File: src/rtl/gadget_pkg.sv
// rtl/gadget_pkg.sv - shared state encoding and defaults for the gadget power sequencer
package gadget_pkg;

    localparam int GPOW_DATA_WIDTH = 32;
    localparam int GPOW_TIMEOUT    = 1024;

    typedef enum logic [2:0] {
        ST_IDLE  = 3'd0,
        ST_LOAD  = 3'd1,
        ST_ISSUE = 3'd2,
        ST_WAIT  = 3'd3,
        ST_STORE = 3'd4,
        ST_DONE  = 3'd5
    } gpow_state_t;

endpackage

File: src/rtl/gadget_pow_seq.sv
// rtl/gadget_pow_seq.sv - builds pow[k] = Bg^k mod Q on one shared external multiplier
// Optional WAIT watchdog enabled by defining GPOW_TIMEOUT_EN.
module gadget_pow_seq
    import gadget_pkg::*;
#(
    parameter int DATA_WIDTH = GPOW_DATA_WIDTH,
    parameter int n_WIDTH    = 8,
    parameter int L          = 3,
    parameter int IDX_WIDTH  = 2
`ifdef GPOW_TIMEOUT_EN
    ,
    parameter int TIMEOUT    = GPOW_TIMEOUT
`endif
) (
    input  logic                         clk,
    input  logic                         rst,
    input  logic                         start,
    input  logic signed [DATA_WIDTH-1:0] Bg,
    input  logic signed [DATA_WIDTH-1:0] Q,
    output logic                         mm_start,
    output logic signed [DATA_WIDTH-1:0] mm_a,
    output logic signed [DATA_WIDTH-1:0] mm_b,
    output logic signed [DATA_WIDTH-1:0] mm_Q,
    input  logic                         mm_ready,
    input  logic                         mm_done,
    input  logic signed [DATA_WIDTH-1:0] mm_result,
    input  logic [IDX_WIDTH-1:0]         rd_idx,
    output logic signed [DATA_WIDTH-1:0] rd_data,
    output logic                         busy,
    output logic                         done,
    output logic                         err
);

    localparam int                   TBL    = 1 << IDX_WIDTH;
    localparam logic [IDX_WIDTH-1:0] K_LAST = IDX_WIDTH'(L - 1);
    localparam logic [IDX_WIDTH:0]   L_EXT  = (IDX_WIDTH + 1)'(L);

    gpow_state_t                  state, state_nxt;
    logic signed [DATA_WIDTH-1:0] bg_r, q_r, res_r;
    logic signed [DATA_WIDTH-1:0] pow_tbl [TBL];
    logic [IDX_WIDTH-1:0]         k;
    logic                         err_r;
    logic                         accept, capture, q_bad, timeout_hit;

    logic unused_n_width;
    assign unused_n_width = (n_WIDTH > 0);

    assign accept  = start && (state == ST_IDLE || state == ST_DONE);
    assign capture = (state == ST_WAIT) && mm_ready && mm_done;
    assign q_bad   = q_r[DATA_WIDTH-1] || (q_r == '0);

`ifdef GPOW_TIMEOUT_EN
    logic [15:0] wd_cnt;
    assign timeout_hit = (state == ST_WAIT) && !capture && (wd_cnt == 16'(TIMEOUT - 1));

    always_ff @(posedge clk or posedge rst) begin
        if (rst) begin
            wd_cnt <= '0;
        end else if (state == ST_ISSUE) begin
            wd_cnt <= '0;
        end else if (state == ST_WAIT) begin
            wd_cnt <= wd_cnt + 16'd1;
        end
    end
`else
    assign timeout_hit = 1'b0;
`endif

    always_ff @(posedge clk or posedge rst) begin
        if (rst) state <= ST_IDLE;
        else     state <= state_nxt;
    end

    always_comb begin
        state_nxt = state;
        mm_start  = 1'b0;
        busy      = 1'b0;
        done      = 1'b0;
        case (state)
            ST_IDLE:  if (start) state_nxt = ST_LOAD;
            ST_LOAD: begin
                busy      = 1'b1;
                state_nxt = q_bad ? ST_DONE : ST_ISSUE;
            end
            ST_ISSUE: begin
                busy      = 1'b1;
                mm_start  = 1'b1;
                state_nxt = ST_WAIT;
            end
            ST_WAIT: begin
                busy = 1'b1;
                if (capture)          state_nxt = ST_STORE;
                else if (timeout_hit) state_nxt = ST_DONE;
            end
            ST_STORE: begin
                busy      = 1'b1;
                state_nxt = (k == K_LAST) ? ST_DONE : ST_ISSUE;
            end
            ST_DONE: begin
                done = 1'b1;
                if (start) state_nxt = ST_LOAD;
            end
            default:  state_nxt = ST_IDLE;
        endcase
    end

    // Every run starts from a cleared table so aborted runs leave zeros behind.
    always_ff @(posedge clk or posedge rst) begin
        if (rst) begin
            bg_r  <= '0;
            q_r   <= '0;
            res_r <= '0;
            k     <= IDX_WIDTH'(1);
            err_r <= 1'b0;
            for (int i = 0; i < TBL; i++) pow_tbl[i] <= '0;
        end else begin
            if (accept) begin
                bg_r  <= Bg;
                q_r   <= Q;
                err_r <= 1'b0;
            end
            case (state)
                ST_LOAD: begin
                    k <= IDX_WIDTH'(1);
                    for (int i = 0; i < TBL; i++) pow_tbl[i] <= '0;
                    if (q_bad) err_r <= 1'b1;
                    else       pow_tbl[0] <= (q_r == DATA_WIDTH'(1)) ? '0 : DATA_WIDTH'(1);
                end
                ST_WAIT: begin
                    if (capture)     res_r <= mm_result;
                    if (timeout_hit) err_r <= 1'b1;
                end
                ST_STORE: begin
                    pow_tbl[k] <= res_r;
                    if (k != K_LAST) k <= k + IDX_WIDTH'(1);
                end
                default: ;
            endcase
        end
    end

    assign mm_a    = pow_tbl[k - IDX_WIDTH'(1)];
    assign mm_b    = bg_r;
    assign mm_Q    = q_r;
    assign err     = err_r;
    assign rd_data = ({1'b0, rd_idx} < L_EXT) ? pow_tbl[rd_idx] : '0;

endmodule

File: config.mk
export PLATFORM = asap7
export DESIGN_NAME = gadget_pow_seq
export DESIGN_NICKNAME = d
export VERILOG_FILES = /design/src/rtl/gadget_pkg.sv /design/src/rtl/gadget_pow_seq.sv
export SDC_FILE = /design/constraint.sdc
export NUM_CORES = 1
export LEC_CHECK = 0
export BUFFER_PORTS_ARGS = -buffer_cell BUFx2_ASAP7_75t_R
export CORE_UTILIZATION = 52
export CORNER = TC
export DETAILED_ROUTE_END_ITERATION = 8
export PLACE_DENSITY = 0.88
export SLEW_MARGIN = 0
export SYNTH_ARGS = -nofsm -noshare
export SYNTH_HDL_FRONTEND = slang
export SYNTH_SLANG_ARGS = --single-unit
File: constraint.sdc
# times in ps, capacitances in fF
create_clock -name clk -period 900 [get_ports clk]
set_input_delay 45 -clock clk [delete_from_list [all_inputs] [get_ports clk]]
set_output_delay 45 -clock clk [all_outputs]
set_load 3 [all_outputs]
==> flow_summary.json, run 1 <==
{
  "max_cap_violations": 0,
  "synth_area_um2": 180,
  "highest_cell_delay_on_the_worst_timing_path_ps": 110,
  "area_share_of_xor_xnor_cells_in_the_synthesized_design": 0.000889,
  "finalCriticalPeriod_ps": 474,
  "synthArstFlopShare": 1.00,
  "clock_tree.root_cell": "BUFx4_ASAP7_75t_R",
  "fin_worst_skew_ps": 7.30,
  "cts.clk_slew.worst_paths_ps": 17,
  "p_leak_nw": 173,
  "holdCritPathClass": "input port to async pin",
  "wire_length_per_cell_after_detailed_routing_um": 2.32,
  "finalWeightedCongestion": 0.586,
  "floorplan.die.width_um": 20.6,
  "clock_sinks": 230,
  "num-nets-final": 1999,
  "cts_tree": "built",
  "critical-path-top-delay-family": "compound AO/OA/AOI/OAI gates",
  "numPortBuffers": 234,
  "post_synth.cell_area_avg_um2": 0.146,
  "design.core.area_um2": 341,
  "ys_dominant_reg_cell": "DFFASRHQNx1_ASAP7_75t_R",
  "synth_unique_cells": 31,
  "synth_comb_area_leader": "compound AO/OA/AOI/OAI gates",
  "synth.yosys.warnings": 1,
  "route.detailed.drc": 0,
  "via_count": 15100,
  "most_common_library_cell_in_the_layout_ignoring_fill_and_taps": "BUFx2_ASAP7_75t_R",
  "grt_setup_unrepaired": "no",
  "timing.final.ws_setup_ps": 426,
  "fp.dieH_um": 20.6,
  "drt_pre_antenna_iters": 4,
  "cp_max_fo": 65,
  "ys_ff_latch": 230,
  "worstPathCellList": "NOR2x1, AO21x2, NAND2x1, BUFx3, OA21x2, BUFx2",
  "timing.critical_path.slowest_stage_cell": "DFFASRHQNx1_ASAP7_75t_R",
  "setup_viol_count_final": 0,
  "std_cell_rows": 68,
  "worst_setup_path_start_kind": "flop",
  "placement.setup.worst_slack_ps": 455,
  "grt_first_pass_wirelength_um": 7280,
  "fillers": 1524,
  "congestion_overflow_gr": 0,
  "dp_cells": 1713,
  "htree_num_levels": 1,
  "io-pin-count": 235,
  "leading_cell_types_in_the_layout_fill_and_taps_excluded": "BUFx2_ASAP7_75t_R (536), DFFASRHQNx1_ASAP7_75t_R (230), TIEHIx1_ASAP7_75t_R (230), OAI21x1_ASAP7_75t_R (159), AO21x1_ASAP7_75t_R (134)",
  "kind_of_capture_point_of_the_worst_setup_path": "flop",
  "layout.cells.non_filler": 2052,
  "finalSetupTns_ps": 0,
  "finalMaxSlewViolations": 0,
  "worstPathRequired_ps": 983,
  "vdd.ir_drop.worst_v": 0.00301,
  "utilization": 0.674,
  "outcome": "completed",
  "worst-slew-pin-transition_ps": 280,
  "routed_wirelength_um": 4760,
  "drive_gt1_frac": 0.422,
  "gr-usage-all-layers": 0.130,
  "synth_cells": 1240,
  "cts_inserted_buffers": 28,
  "maxSlewHeadroom": 0.124,
  "antenna_left": 0,
  "n_antenna_cell": 0,
  "layout.area.seq_um2": 87.2,
  "avgViaCountPerCell": 7.38,
  "grt_max_degree": 101,
  "multi_input_area_um2": 77.2,
  "complex_gate_fraction_of_the_synthesized_area": 0.276,
  "crit_buf_inv": 2,
  "synthSimpleGateAreaFrac": 0.151,
  "timing.final.crit_share": 0.526,
  "cp_data_arrival_time_ps": 557,
  "detail_route.iter0.violations": 385,
  "timing_hold_violations_final": 0,
  "start_util": 0.529,
  "area_enclosed_by_the_die_boundary_um2": 426,
  "ctsLongestPathBuffers": 3,
  "dp.final_hpwl_um": 2680,
  "max_freq_mhz": 2110,
  "first_global_vias": 13800,
  "worstSkewPairLatency_ps": 101,
  "power.density_nw_per_um2": 6780,
  "path_class": "flop to flop",
  "yosys.area_share.adder": 0,
  "synth-seq-area-share": 0.483,
  "layout-area-overhead-vs-synth_pct": 27.4
}
## area by class of cell
cell class,count,area share
clock buffers,50,0.0317
flip-flops and latches,230,0.379
inverters,105,0.0205
well taps,136,0.0173
tie cells,230,0.0438
repair buffers,537,0.171
multi-input cells,764,0.336
## Yosys cell counts (17+ instances only)
cell type / n / area share
AND2x2_ASAP7_75t_R: 34 / 0.016
AO21x1_ASAP7_75t_R: 135 / 0.065
BUFx2_ASAP7_75t_R: 105 / 0.042
BUFx3_ASAP7_75t_R: 17 / 0.0082
DFFASRHQNx1_ASAP7_75t_R: 230 / 0.48
INVx1_ASAP7_75t_R: 103 / 0.025
NAND2x1_ASAP7_75t_R: 69 / 0.033
OA211x2_ASAP7_75t_R: 34 / 0.022
OA21x2_ASAP7_75t_R: 101 / 0.057
OAI21x1_ASAP7_75t_R: 159 / 0.10
OAI22x1_ASAP7_75t_R: 32 / 0.026
OR2x2_ASAP7_75t_R: 34 / 0.016
OR3x1_ASAP7_75t_R: 133 / 0.064
## routing by layer
layer | wire [um] | part of all wire | global-route usage | up-vias
M7 | 3 | 0.00063 | 0 | -
M2 | 1370 | 0.29 | 0.283 | 8135
M4 | 789 | 0.17 | 0.0499 | 189
M1 | - | - | - | 5282
M6 | 0 | 0 | 0 | 4
M5 | 148 | 0.031 | 0.0269 | 2
M3 | 2450 | 0.51 | 0.276 | 1522
## per-stage QoR
| stage | hold WS (ps) | total power, mW | area [um2] |
|---|---|---|---|
| floorplan | 55.7 | 1.11 | 190 |
| global placement | 70.5 | 1.20 | 201 |
| detailed placement | 70.4 | 1.21 | 201 |
| CTS | 0.0471 | 1.53 | 228 |
| global route | 0.681 | 1.60 | 230 |
| finish | 3.60 | 1.56 | 230 |
## report_power, final
group          leakage, nW  internal (mW)  switching (mW)
combinational          126          0.354           0.405
sequential            37.7          0.416           0.125
clock                 9.57          0.149           0.107
total                  173          0.920           0.638
## sequential cells by signal (all words and copies together), names as in the netlist
name and flops:
pow_tbl 128, mm_Q 32, mm_b 32, res_r 32, state 3, k 2, err 1
## cells by family after synthesis
kind of cell | after synthesis
flops | 230
buf+inv | 245
compound gates | 465
xor+xnor | 1
other cells | 1
simple gates | 298
## worst reg2reg max path: cells and delay by family (launching register included)
family                 cells  stage delay, ps
AOI/OAI and AO/OA          2             164
DFF                        1             110
buffers and inverters      2             102
and+or+nand+nor            2              81
## final timing paths
path	start	endpoint	slack [ps]	cells after the start
max	state[2]$_DFFE_PP0P_	mm_Q[5]$_DFFE_PP0P_	426	6
min	rst	mm_b[19]$_DFFE_PP0P_	4	5
max reg2reg	state[2]$_DFFE_PP0P_	mm_Q[5]$_DFFE_PP0P_	426	6
min reg2reg	err$_DFF_PP0_	err$_DFF_PP0_	70	2
max in group asynchronous	rst	pow_tbl[5]$_DFFE_PP0P_	648	6
min in group clk	mm_result[29]	res_r[29]$_DFFE_PP0P_	4	4
## what timing repair did
item,in CTS,in global routing
hold buffers,262,27
setup buffers,0,0
hold endpoints to repair,180,36
gates resized for setup,0,0
No activity file was read; power rests on OpenSTA's default activity.
==> run 2: changes to the inputs <==
==> constraint.sdc (replaced) <==
# times in ps, capacitances in fF
create_clock -name clk -period 410 [get_ports clk]
set_input_delay 20.5 -clock clk [delete_from_list [all_inputs] [get_ports clk]]
set_output_delay 20.5 -clock clk [all_outputs]
set_load 3 [all_outputs]
==> flow_summary.json, run 2 (same netlist as run 1, synthesis figures left out) <==
{
  "gr-usage-all-layers": 0.142,
  "layout-area-overhead-vs-synth_pct": 33.3,
  "grt_first_pass_wirelength_um": 7860,
  "p_leak_nw": 186,
  "whs_path_depth": 6,
  "grt_max_degree": 85,
  "fin_worst_skew_ps": 6.73,
  "largest_register": "pow_tbl",
  "finalMaxSlewViolations": 0,
  "cp_data_arrival_time_ps": 375,
  "max_cap_violations": 0,
  "hold_path.startpoint": "Q[18]",
  "cp_max_fo": 68,
  "grt_setup_unrepaired": "no",
  "worstSkewPairLatency_ps": 101,
  "design.core.area_um2": 341,
  "worst-slew-pin-transition_ps": 282,
  "drt_pre_antenna_iters": 4,
  "std_cell_rows": 68,
  "rr_worst_depth": 6,
  "clock_sinks": 230,
  "holdCritPathClass": "input port to flop",
  "dp.final_hpwl_um": 2890,
  "routed-wl-m4_um": 903,
  "first_global_vias": 14300,
  "timing_hold_violations_final": 0,
  "timing.final.crit_share": 0.966,
  "n_antenna_cell": 0,
  "detail_route.iter0.violations": 499,
  "antenna_left": 0,
  "leading_cell_types_in_the_layout_fill_and_taps_excluded": "BUFx2_ASAP7_75t_R (637), DFFASRHQNx1_ASAP7_75t_R (230), TIEHIx1_ASAP7_75t_R (230), OAI21x1_ASAP7_75t_R (159), AO21x1_ASAP7_75t_R (134)",
  "max_freq_mhz": 2530,
  "via_count": 16100,
  "clock_tree.root_cell": "BUFx4_ASAP7_75t_R",
  "maxSlewHeadroom": 0.119,
  "drt-m2-wl_um": 1520,
  "floorplan.die.width_um": 20.6,
  "largest_register_ffs": 128,
  "start_util": 0.529,
  "cts_tree": "built",
  "ctsLongestPathBuffers": 3,
  "kind_of_capture_point_of_the_worst_setup_path": "output port",
  "congestion_overflow_gr": 0,
  "io-pin-count": 235,
  "cts_inserted_buffers": 28,
  "power.density_nw_per_um2": 14800,
  "vdd.ir_drop.worst_v": 0.00787,
  "numPortBuffers": 234,
  "finalCriticalPeriod_ps": 396,
  "routed_wirelength_um": 5290,
  "most_common_library_cell_in_the_layout_ignoring_fill_and_taps": "BUFx2_ASAP7_75t_R",
  "worst_setup_path_start_kind": "flop",
  "route.detailed.drc": 0,
  "worstPathRequired_ps": 390,
  "finalWeightedCongestion": 0.571,
  "cts.clk_slew.worst_paths_ps": 18,
  "drive_gt1_frac": 0.458,
  "area_enclosed_by_the_die_boundary_um2": 426,
  "avgViaCountPerCell": 7.39,
  "path_class": "flop to output port",
  "utilization": 0.705,
  "fp.dieH_um": 20.6,
  "num-nets-final": 2126,
  "m3_length_um": 2660,
  "cp-startpoint": "k[0]$_DFFE_PP1P_",
  "crit-reg2reg-launch": "state[2]$_DFFE_PP0P_",
  "outcome": "completed",
  "finalSetupTns_ps": 0,
  "wire_length_per_cell_after_detailed_routing_um": 2.43,
  "r2r_slack_ps": 38,
  "htree_num_levels": 1,
  "setup_viol_count_final": 0
}
-- run 2: cell count changes in the layout (fill, tap and decap cells not counted) --
cell,previous run,this run
BUFx3_ASAP7_75t_R,13,25
INVx1_ASAP7_75t_R,101,100
BUFx6f_ASAP7_75t_R,1,8
CKINVDCx5p33_ASAP7_75t_R,0,1
BUFx2_ASAP7_75t_R,536,637
INVx3_ASAP7_75t_R,0,1
INVx2_ASAP7_75t_R,3,4
BUFx10_ASAP7_75t_R,3,4
BUFx8_ASAP7_75t_R,31,35
-- run 2: power breakdown --
group	internal, mW	switching [mW]
clock	0.343	0.247
sequential	0.913	0.283
combinational	0.845	0.934
-- run 2: final cells by class --
cell class                      instances  area, um2
Fill cell                            1403        100
Sequential cell                       230       87.2
Multi-Input combinational cell        764       77.2
Timing Repair Buffer                  664       49.6
Tie cell                              230       10.1
Clock buffer                           48       7.45
Inverter                              105       4.72
Tap cell                              136       3.97
Clock inverter                          2      0.394
-- run 2: critical path, stage by stage, from the launching register on --
cell and delay [ps]:
DFFASRHQNx1_ASAP7_75t_R 75, BUFx6f_ASAP7_75t_R 40, NAND2x1_ASAP7_75t_R 42, OA211x2_ASAP7_75t_R 33
AO21x1_ASAP7_75t_R 16, BUFx2_ASAP7_75t_R 23
-- run 2: path summary, 6_finish.rpt --
path                                            to
setup / recovery                          mm_a[20]
hold / removal                mm_Q[18]$_DFFE_PP0P_
setup reg to reg              mm_Q[12]$_DFFE_PP0P_
hold reg to reg            pow_tbl[27]$_DFFE_PP0P_
max in group asynchronous     res_r[5]$_DFFE_PP0P_
min in group asynchronous         k[0]$_DFFE_PP1P_
-- run 2: repair_timing --
action / in CTS / in global routing
setup buffers: 0 / 1
endpoints found under the setup margin: 27 / 27
endpoints found under the hold margin: 184 / 39
hold buffers: 357 / 39
-- run 2: routing by layer --
layer  share of wire  vias to the layer above  GRT usage
M1                 -                     5536          -
M2              0.29                     8556      0.315
M3              0.50                     1800      0.297
M4              0.17                      206     0.0495
M5             0.038                        2     0.0323
M6                 0                        0          0
M7                 0                        -          0
-- run 2: stage by stage --
stage / hold WS (ps) / instances / instance area, um2 / power (mW) / worst slack, ps
2_1_floorplan: 31.2 / 1469 / 191 / 2.43 / 95.9
3_3_place_gp: 44.4 / 1732 / 204 / 2.65 / 83.6
3_5_place_dp: 43.4 / 1732 / 204 / 2.68 / 78.7
4_1_cts: -9.31 / 2139 / 238 / 3.47 / 4.36
5_1_grt: 4.19 / 2179 / 241 / 3.65 / 4.81
6_report: 8.68 / 2179 / 241 / 3.57 / 14.1
